`config.mk`:
```
export PLATFORM = asap7
export DESIGN_NAME = pcieifc_fifo_ptr_sync
export DESIGN_NICKNAME = d
export VERILOG_FILES = /design/src/rtl/pcieifc_fifo_ptr_sync.sv
export SDC_FILE = /design/constraint.sdc
export NUM_CORES = 1
export LEC_CHECK = 0
export BUFFER_PORTS_ARGS = -buffer_cell BUFx2_ASAP7_75t_R
export CORE_ASPECT_RATIO = 0.75
export CORE_MARGIN = 1
export CORE_UTILIZATION = 35
export CORNER = WC
export CTS_CLUSTER_DIAMETER = 40
export DETAILED_ROUTE_END_ITERATION = 12
export PLACE_DENSITY = 0.64
export SYNTH_ARGS = -nofsm -noshare
export SYNTH_HDL_FRONTEND = slang
export SYNTH_SLANG_ARGS = --single-unit
```
`constraint.sdc`:
```
# times in ps, capacitances in fF
create_clock -name fifo_clk -period 1100 [get_ports fifo_clk]
set_input_delay 110 -clock fifo_clk [delete_from_list [all_inputs] [get_ports fifo_clk]]
set_output_delay 110 -clock fifo_clk [all_outputs]
set_load 1 [all_outputs]
```
`src/rtl/pcieifc_fifo_ptr_sync.sv`:
```
// rtl/pcieifc_fifo_ptr_sync.sv - offset-gray pointer synchronizer with occupancy, threshold flags and step checking
module pcieifc_fifo_ptr_sync #(
  parameter int ADDR_WIDTH  = 5,
  parameter int FIFO_DEPTH  = 32,
  parameter int SYNC_STAGES = 2,
  parameter int AF_LEVEL    = FIFO_DEPTH - 2,
  parameter int AE_LEVEL    = 2,
  parameter int DIR         = 1
) (
  input  logic                fifo_clk,
  input  logic                fifo_rstn,
  input  logic                fifo_clear,
  input  logic [ADDR_WIDTH:0] ptr_gray_in,
  input  logic [ADDR_WIDTH:0] ptr_bin_local,
  output logic [ADDR_WIDTH:0] ptr_bin_other,
  output logic [ADDR_WIDTH:0] level,
  output logic                almost_full,
  output logic                almost_empty,
  output logic                other_moved,
  output logic                err_step
);

  localparam int OFFSET_I  = (1 << ADDR_WIDTH) - FIFO_DEPTH;
  localparam int BAND_HI_I = (2 << ADDR_WIDTH) - FIFO_DEPTH;

  localparam logic [ADDR_WIDTH:0]   DEPTH_P   = (ADDR_WIDTH+1)'(FIFO_DEPTH);
  localparam logic [ADDR_WIDTH:0]   OFFSET_P  = (ADDR_WIDTH+1)'(OFFSET_I);
  localparam logic [ADDR_WIDTH:0]   BAND_HI_P = (ADDR_WIDTH+1)'(BAND_HI_I);
  localparam logic [ADDR_WIDTH:0]   AF_P      = (ADDR_WIDTH+1)'(AF_LEVEL);
  localparam logic [ADDR_WIDTH:0]   AE_P      = (ADDR_WIDTH+1)'(AE_LEVEL);
  localparam logic [ADDR_WIDTH:0]   ONE_P     = (ADDR_WIDTH+1)'(1);
  localparam logic [ADDR_WIDTH+1:0] DEPTH_W   = (ADDR_WIDTH+2)'(FIFO_DEPTH);
  localparam logic [ADDR_WIDTH-1:0] LAST_LOW  = ADDR_WIDTH'(FIFO_DEPTH - 1);
  localparam logic [2:0]            SETTLE    = 3'(SYNC_STAGES + 1);
  localparam bit                    HAS_BAND  = (FIFO_DEPTH < (1 << ADDR_WIDTH));

  logic [ADDR_WIDTH:0] sync_q [SYNC_STAGES];

  logic [ADDR_WIDTH:0]   other_q, other_d;
  logic [ADDR_WIDTH:0]   level_q, level_d;
  logic                  af_q, af_d;
  logic                  ae_q, ae_d;
  logic                  moved_q, moved_d;
  logic                  err_q, err_d;
  logic [2:0]            settle_q, settle_d;

  logic [ADDR_WIDTH:0]   raw_bin;
  logic [ADDR_WIDTH:0]   succ;
  logic [ADDR_WIDTH:0]   prod_p, cons_p;
  logic [ADDR_WIDTH+1:0] prod_low, cons_low, diff;
  logic                  sat, settled, step_bad, in_band;

  // Pure flop chain: nothing may sit between stages of a CDC synchronizer.
  always_ff @(posedge fifo_clk or negedge fifo_rstn) begin
    if (!fifo_rstn) begin
      for (int i = 0; i < SYNC_STAGES; i++) sync_q[i] <= '0;
    end else if (fifo_clear) begin
      for (int i = 0; i < SYNC_STAGES; i++) sync_q[i] <= '0;
    end else begin
      sync_q[0] <= ptr_gray_in;
      for (int i = 1; i < SYNC_STAGES; i++) sync_q[i] <= sync_q[i-1];
    end
  end

  always_comb begin
    raw_bin = '0;
    raw_bin[ADDR_WIDTH] = sync_q[SYNC_STAGES-1][ADDR_WIDTH];
    for (int i = ADDR_WIDTH - 1; i >= 0; i--) begin
      raw_bin[i] = raw_bin[i+1] ^ sync_q[SYNC_STAGES-1][i];
    end
  end

  // Upper half of the pointer space was shifted up by the unused code band; undo it.
  assign other_d = (raw_bin > DEPTH_P) ? (raw_bin - OFFSET_P) : raw_bin;

  assign succ = (other_q[ADDR_WIDTH-1:0] == LAST_LOW) ?
                {~other_q[ADDR_WIDTH], {ADDR_WIDTH{1'b0}}} : (other_q + ONE_P);

  assign prod_p = (DIR != 0) ? ptr_bin_local : other_d;
  assign cons_p = (DIR != 0) ? other_d : ptr_bin_local;

  assign prod_low = {2'b00, prod_p[ADDR_WIDTH-1:0]};
  assign cons_low = {2'b00, cons_p[ADDR_WIDTH-1:0]};

  // One extra bit so a consumer ahead of the producer shows up as a huge value and saturates.
  assign diff = (prod_p[ADDR_WIDTH] == cons_p[ADDR_WIDTH]) ?
                (prod_low - cons_low) : (prod_low + DEPTH_W - cons_low);

  assign sat     = (diff > DEPTH_W);
  assign level_d = sat ? DEPTH_P : diff[ADDR_WIDTH:0];
  assign af_d    = (level_d >= AF_P);
  assign ae_d    = (level_d <= AE_P);
  assign moved_d = (other_d != other_q);

  assign settled  = (settle_q >= SETTLE);
  assign settle_d = settled ? settle_q : (settle_q + 3'd1);
  assign step_bad = settled && (other_d != other_q) && (other_d != succ);
  assign in_band  = HAS_BAND && (raw_bin >= DEPTH_P) && (raw_bin < BAND_HI_P);
  assign err_d    = err_q | step_bad | in_band | sat;

  always_ff @(posedge fifo_clk or negedge fifo_rstn) begin
    if (!fifo_rstn) begin
      other_q  <= '0;
      level_q  <= '0;
      af_q     <= 1'b0;
      ae_q     <= 1'b1;
      moved_q  <= 1'b0;
      err_q    <= 1'b0;
      settle_q <= 3'd0;
    end else if (fifo_clear) begin
      other_q  <= '0;
      level_q  <= '0;
      af_q     <= 1'b0;
      ae_q     <= 1'b1;
      moved_q  <= 1'b0;
      err_q    <= 1'b0;
      settle_q <= 3'd0;
    end else begin
      other_q  <= other_d;
      level_q  <= level_d;
      af_q     <= af_d;
      ae_q     <= ae_d;
      moved_q  <= moved_d;
      err_q    <= err_d;
      settle_q <= settle_d;
    end
  end

  assign ptr_bin_other = other_q;
  assign level         = level_q;
  assign almost_full   = af_q;
  assign almost_empty  = ae_q;
  assign other_moved   = moved_q;
  assign err_step      = err_q;

endmodule

```
==> out/results.tsv, run 1 <==
stage	metric	value	unit
run_status	status	completed	
yosys	yosys_warnings	1	
cells_and_area	multi_input_area	15.6	um^2
pwr	ir_drop	0.697	mV
timing	postLayoutSetupSlackWorst	260	ps
cts	cts-htree-levels	2	
timing	worstMarginPinSlew	182	ps
timing	rsz0062_at_grt	false	
setup_path	r2r_end	err_step	
pwr	p_sw	0.0000248	W
pwr	share_seq_of_total_power	34.2	%
yosys	ys_types	34	
cells_and_area	antennaDiodeCount	0	
worst_hold_path	hold_path.class	in2async	
global_routing	overflow	0	
setup_path	worstPathMaxFanout	8	
floorplanning	rows	29	
setup_path	worstSetupEndpointType	flop	
routing	drt-pass1-iter-count	3	
pwr	power.density	1940	nW/um^2
setup_path	critPathBufInv	1	
setup_path	crit_family	XOR/XNOR gates	
setup_path	arrival	892	ps
timing	setup_viol	0	
global_routing	track_usage	5.11	%
yosys	yosysSeqAreaShare	39.7	%
cts	cts_buffers	5	
pwr	power_frac_comb	40.4	%
placement	hpwl	397	um
routing	wire_per_inst	1.56	um
cts	cts_setup_buffers	0	
timing	fin_setup_tns	0	ps
floorplanning	core_area	82.9	um^2
setup_path	start_kind	flop	
cells_and_area	fin_nets	283	
timing	relSlewSlack	43.2	%
floorplanning	start_util	35.7	%
cells_and_area	instances_no_fill	326	
routing	vias_per_cell	5.88	
routing	drc	0	
cells_and_area	drive_gt1_share	34.7	%
routing	wl	510	um
setup_path	cp_slowest_stage_delay	150	ps
cts	clock-sinks	31	
cts	path_clk_slew	51	ps
cts	cts_resized	0	
pwr	p_sw_share	36.8	%
flow_run	drv_cap	0	
setup_path	required	1152	ps
cts	cts_tree	done	
yosys	ys_ff_latch	31	
global_routing	grt_pass1_vias	1754	
floorplanning	fp.dieArea	126	um^2
timing	slew_viol_final	0	
cells_and_area	syn2layout_area_growth	17.5	%
cells_and_area	n_fill_cell	430	
setup_path	r2r-start	raw_bin[5]	
routing	vias	1917	
setup_path	path_class	reg2reg	
placement	dpl.cell_count	318	
cells_and_area	regArea	11.8	um^2
setup_path	rr_worst_depth	13	
floorplanning	die_y	9.96	um
setup_path	cp.depth	13	
yosys	mappedNetlistArea	29.6	um^2
pwr	p_int	0.0000424	W
timing	fin_crit	840	ps
global_routing	grt_start_max_net_pins	24	
setup_path	cpMostUsedCell	XNOR2x2	
setup_path	r2r_setup_slack	260	ps
setup_path	cp_cell_sequence	XOR2x1 > XNOR2x2 > XNOR2x2 > XOR2x2 > NOR2x1 > FAx1 > INVx1 > AND3x1 > AO21x1 > OA211x2 > AOI211x1 > OA33x2 > AO31x2	
timing	hold_viol	0	
floorplanning	io_pins	31	
floorplanning	die_w	12.6	um
timing	skew	7.48	ps
global_routing	grt_pass1_wl	819	um
timing	min_period_over_period	76.4	%
pwr	clkPwrFrac	25.5	%
placement	io_buffers	30	
setup_path	critical-path-slowest-cell	DFFASRHQNx1	
cts	hold_buffers	0	
yosys	avgSynthCellArea	0.142	um^2
cts	clockBufferDepth	2	
yosys	ys.flop_type	DFFASRHQNx1	
routing	drt_iter0_drc	64	
cells_and_area	final_cell_mix	BUFx2 (36), DFFASRHQNx1 (31), TIEHIx1 (31)	
cells_and_area	final_common_cell	BUFx2	
yosys	synth_cells	208	
placement	post-place-ws	271	ps
routing	ant_nets	0	
placement	place.gp.congestion	0.568	
cts	clock_latency	77	ps
timing	max_freq	1190	MHz
pwr	leakagePower	316	nW
cts	cts_root_buffer	BUFx2	
yosys	async_reset_ff_share	100	%
## metal layers
metal	up-vias	wire length, um	track usage, %
M1	749	-	-
M2	1050	213	11.6
M3	96	235	9.74
M4	22	41	1.99
M5	0	19	1.71
M6	0	0	0
M7	-	0	0
## area by class of cell
cell class / instances / share of cell area [%]
multi-input cells: 136 / 44.9
flip-flops and latches: 31 / 33.8
repair buffers: 31 / 6.50
well taps: 58 / 4.86
inverters: 31 / 3.94
tie cells: 31 / 3.90
clock buffers: 6 / 1.63
clock inverters: 2 / 0.503
## power groups by stage
stage	registers [W]	logic, W	clock network [W]
after floorplan	0.0000233	0.0000228	0
after global placement	0.0000237	0.0000273	0
after detailed placement	0.0000237	0.0000274	0
after CTS	0.0000231	0.0000275	0.0000175
after global routing	0.0000232	0.0000288	0.0000184
final	0.0000231	0.0000272	0.0000172
## logic make-up after synthesis
kind of cell / Yosys count / synth area share (%)
AND/OR/NAND/NOR: 68 / 21.1
buffers and inverters: 40 / 7.39
AO/OA/AOI/OAI: 38 / 15.1
flip-flops: 31 / 39.7
XOR/XNOR: 28 / 15.4
adder cells (fa/ha/maj): 2 / 1.13
other: 1 / 0.148
## worst max path at each step
stage          slack (ps)  endpoint        from
6_report              260  err_step  raw_bin[5]
2_1_floorplan         324  err_step   sync_q[4]
3_5_place_dp          271  err_step  raw_bin[5]
3_3_place_gp          287  err_step  raw_bin[5]
5_1_grt               228  err_step  raw_bin[5]
4_1_cts               261  err_step  raw_bin[5]
## cell usage after synthesis (4+ instances only)
library cell  instances  share of area [%]
XOR2x2                6                3.3
OR3x1                10                3.0
AOI211x1              4                2.4
BUFx2                 6                1.5
OA211x2               4                1.6
OAI21x1               4                1.6
XNOR2x2              18                9.8
NOR2x1               20                5.9
AND2x2               15                4.4
AO21x1               15                4.4
AND3x1               11                3.3
DFFASRHQNx1          31                 40
INVx1                30                4.4
## registers in the layout (all words and copies together), names as in the netlist
| name | flops |
|---|---|
| level | 6 |
| raw_bin | 1 |
| err_step | 1 |
| other_moved | 1 |
| sync_q | 11 |
| ptr_bin_other | 6 |
| settle_q | 3 |
| almost_empty | 1 |
| almost_full | 1 |
## worst reg2reg max path: stages, from the launching register on
cell	delay, ps
DFFASRHQNx1	150
XOR2x1	63
XNOR2x2	72
XNOR2x2	81
XOR2x2	70
NOR2x1	25
FAx1	76
INVx1	50
AND3x1	35
AO21x1	33
OA211x2	49
AOI211x1	30
OA33x2	47
AO31x2	33
## through the flow
| stage | cell area (um^2) | total power [W] | hold slack (ps) | utilization (%) |
|---|---|---|---|---|
| finish | 34.8 | 0.0000675 | 21.9 | 42.0 |
| global route | 34.8 | 0.0000705 | 13.7 | 42.0 |
| CTS | 34.8 | 0.0000681 | 19.9 | 42.0 |
| global placement | 34.0 | 0.0000509 | 71.8 | 41.1 |
| detailed placement | 34.0 | 0.0000511 | 72.7 | 41.1 |
| floorplan | 30.9 | 0.0000461 | 67.2 | - |
No activity file was read; power rests on OpenSTA's default activity.
==> run 2: changes to the inputs <==
PLACE_DENSITY = 0.66   (was 0.64)
clock period = 690 ps   (was 1100 ps; I/O delays follow)
==> out/results.tsv, run 2 (synthesized netlist as in run 1, its figures left out) <==
stage	metric	value	unit
setup_path	worstPathMaxFanout	4	
cts	path_clk_slew	51	ps
global_routing	grt_pass1_vias	1818	
floorplanning	core_area	82.9	um^2
cells_and_area	largest_register	sync_q	
cts	clockBufferDepth	2	
pwr	leakagePower	332	nW
cts	clock_latency	78	ps
setup_path	path_class	reg2reg	
setup_path	crit_end	err_step	
cts	cts_buffers	5	
cells_and_area	syn2layout_area_growth	21.0	%
cts	clock-sinks	31	
cells_and_area	largest_reg_flops	11	
routing	wire_per_inst	1.46	um
cells_and_area	finish.utilization	43.2	%
routing	m4_length	40	um
routing	drt-pass1-iter-count	4	
cells_and_area	final_cell_mix	BUFx2 (50), DFFASRHQNx1 (31), TIEHIx1 (31)	
routing	wl	495	um
setup_path	worstSetupEndpointType	flop	
placement	dpl.cell_count	327	
cells_and_area	n_fill_cell	444	
placement	io_buffers	30	
cells_and_area	fin_nets	297	
worst_hold_path	hold_path.class	in2reg	
pwr	ir_drop	1.35	mV
cts	cts-htree-levels	2	
timing	skew	7.48	ps
setup_path	arrival	726	ps
global_routing	grt_pass1_wl	812	um
pwr	power	0.000110	W
setup_path	start_kind	flop	
floorplanning	die_w	12.6	um
placement	hpwl	395	um
global_routing	overflow	0	
setup_path	r2r-start	sync_q[3]	
routing	dr_wl_m3	229	um
setup_path	r2r_end	err_step	
cells_and_area	antennaDiodeCount	0	
floorplanning	io_pins	31	
routing	drt_iter0_drc	42	
setup_path	critPathLaunch	sync_q[3]	
floorplanning	die_y	9.96	um
timing	hold_ws	8.88	ps
placement	place.gp.congestion	0.545	
routing	wirelength_m2	201	um
cts	cts_root_buffer	BUFx2	
floorplanning	start_util	35.7	%
global_routing	track_usage	5.01	%
routing	vias	1943	
timing	setup_viol	0	
timing	worstMarginPinSlew	208	ps
timing	slew_viol_final	0	
pwr	power.density	3070	nW/um^2
global_routing	grt_start_max_net_pins	32	
setup_path	rr_worst_depth	13	
cells_and_area	instances_no_fill	340	
timing	max_freq	1480	MHz
timing	relSlewSlack	34.9	%
cells_and_area	drive_gt1_share	37.9	%
cts	cts_tree	done	
routing	drc	0	
routing	ant_nets	0	
setup_path	r2r_setup_slack	14	ps
flow_run	drv_cap	0	
cts	hold_buffers	0	
floorplanning	fp.dieArea	126	um^2
cells_and_area	final_common_cell	BUFx2	
timing	min_period_over_period	98.0	%
floorplanning	rows	29	
run_status	status	completed	
timing	hold_viol	0	
timing	fin_crit	676	ps
setup_path	required	740	ps
routing	vias_per_cell	5.71	
-- run 2: how the worst min path moves through the flow --
stage,startpoint,end,slack (ps),depth (start not counted)
global route,ptr_gray_in[3],sync_q[9],2,2
finish,ptr_gray_in[5],sync_q[11],9,2
global placement,sync_q[6],sync_q[0],72,1
detailed placement,sync_q[8],sync_q[2],72,1
floorplan,fifo_rstn,almost_empty,26,0
CTS,ptr_gray_in[2],sync_q[8],8,2
-- run 2: power by group --
group / switching [W] / internal, W
clock: 0.0000156 / 0.0000118
combinational: 0.0000221 / 0.0000236
sequential: 0.00000232 / 0.0000340
-- run 2: timing repair --
| action | 4_1_cts | 5_1_grt |
|---|---|---|
| pin swaps | 1 | 4 |
| resized for setup | 0 | 0 |
| setup buffers | 0 | 5 |
| endpoints found under the setup margin | 1 | 1 |
| cloned | 0 | 0 |
-- run 2: layer usage --
layer	GRT usage, %	vias up	share of wire (%)
M5	1.91	0	4.6
M4	2.15	21	8.1
M6	0	0	0
M2	11.2	1040	41
M3	9.27	104	46
M1	-	778	-
M7	0	-	0
-- run 2: final cells by class --
cell class | count | area [um^2] | share of cell area (%)
Multi-Input combinational cell | 136 | 15.6 | 43.6
Tie cell | 31 | 1.36 | 3.79
Clock buffer | 6 | 0.569 | 1.59
Timing Repair Buffer | 45 | 3.28 | 9.16
Sequential cell | 31 | 11.8 | 32.8
Inverter | 31 | 1.37 | 3.83
Clock inverter | 2 | 0.175 | 0.489
Tap cell | 58 | 1.69 | 4.72
-- run 2: metrics by stage --
| step | TNS [ps] | area, um^2 | setup WS, ps |
|---|---|---|---|
| final | 0 | 35.8 | 14.0 |
| after global placement | 0 | 34.7 | 18.0 |
| after CTS | 0 | 35.4 | 1.63 |
| after detailed placement | 0 | 34.7 | 6.51 |
| after floorplan | -141 | 30.9 | -85.2 |
| after global routing | -1.19 | 35.8 | -1.19 |
-- run 2: critical path, stage by stage, from the launching register on --
cell,delay [ps]
DFFASRHQNx1,114
XNOR2x1,46
XNOR2x2,51
XNOR2x2,56
XOR2x2,53
NOR2x1,21
FAx1,57
INVx1,32
AND3x1,29
AO21x1,32
OA211x2,49
AOI211x1,26
OA33x2,46
AO31x2,35
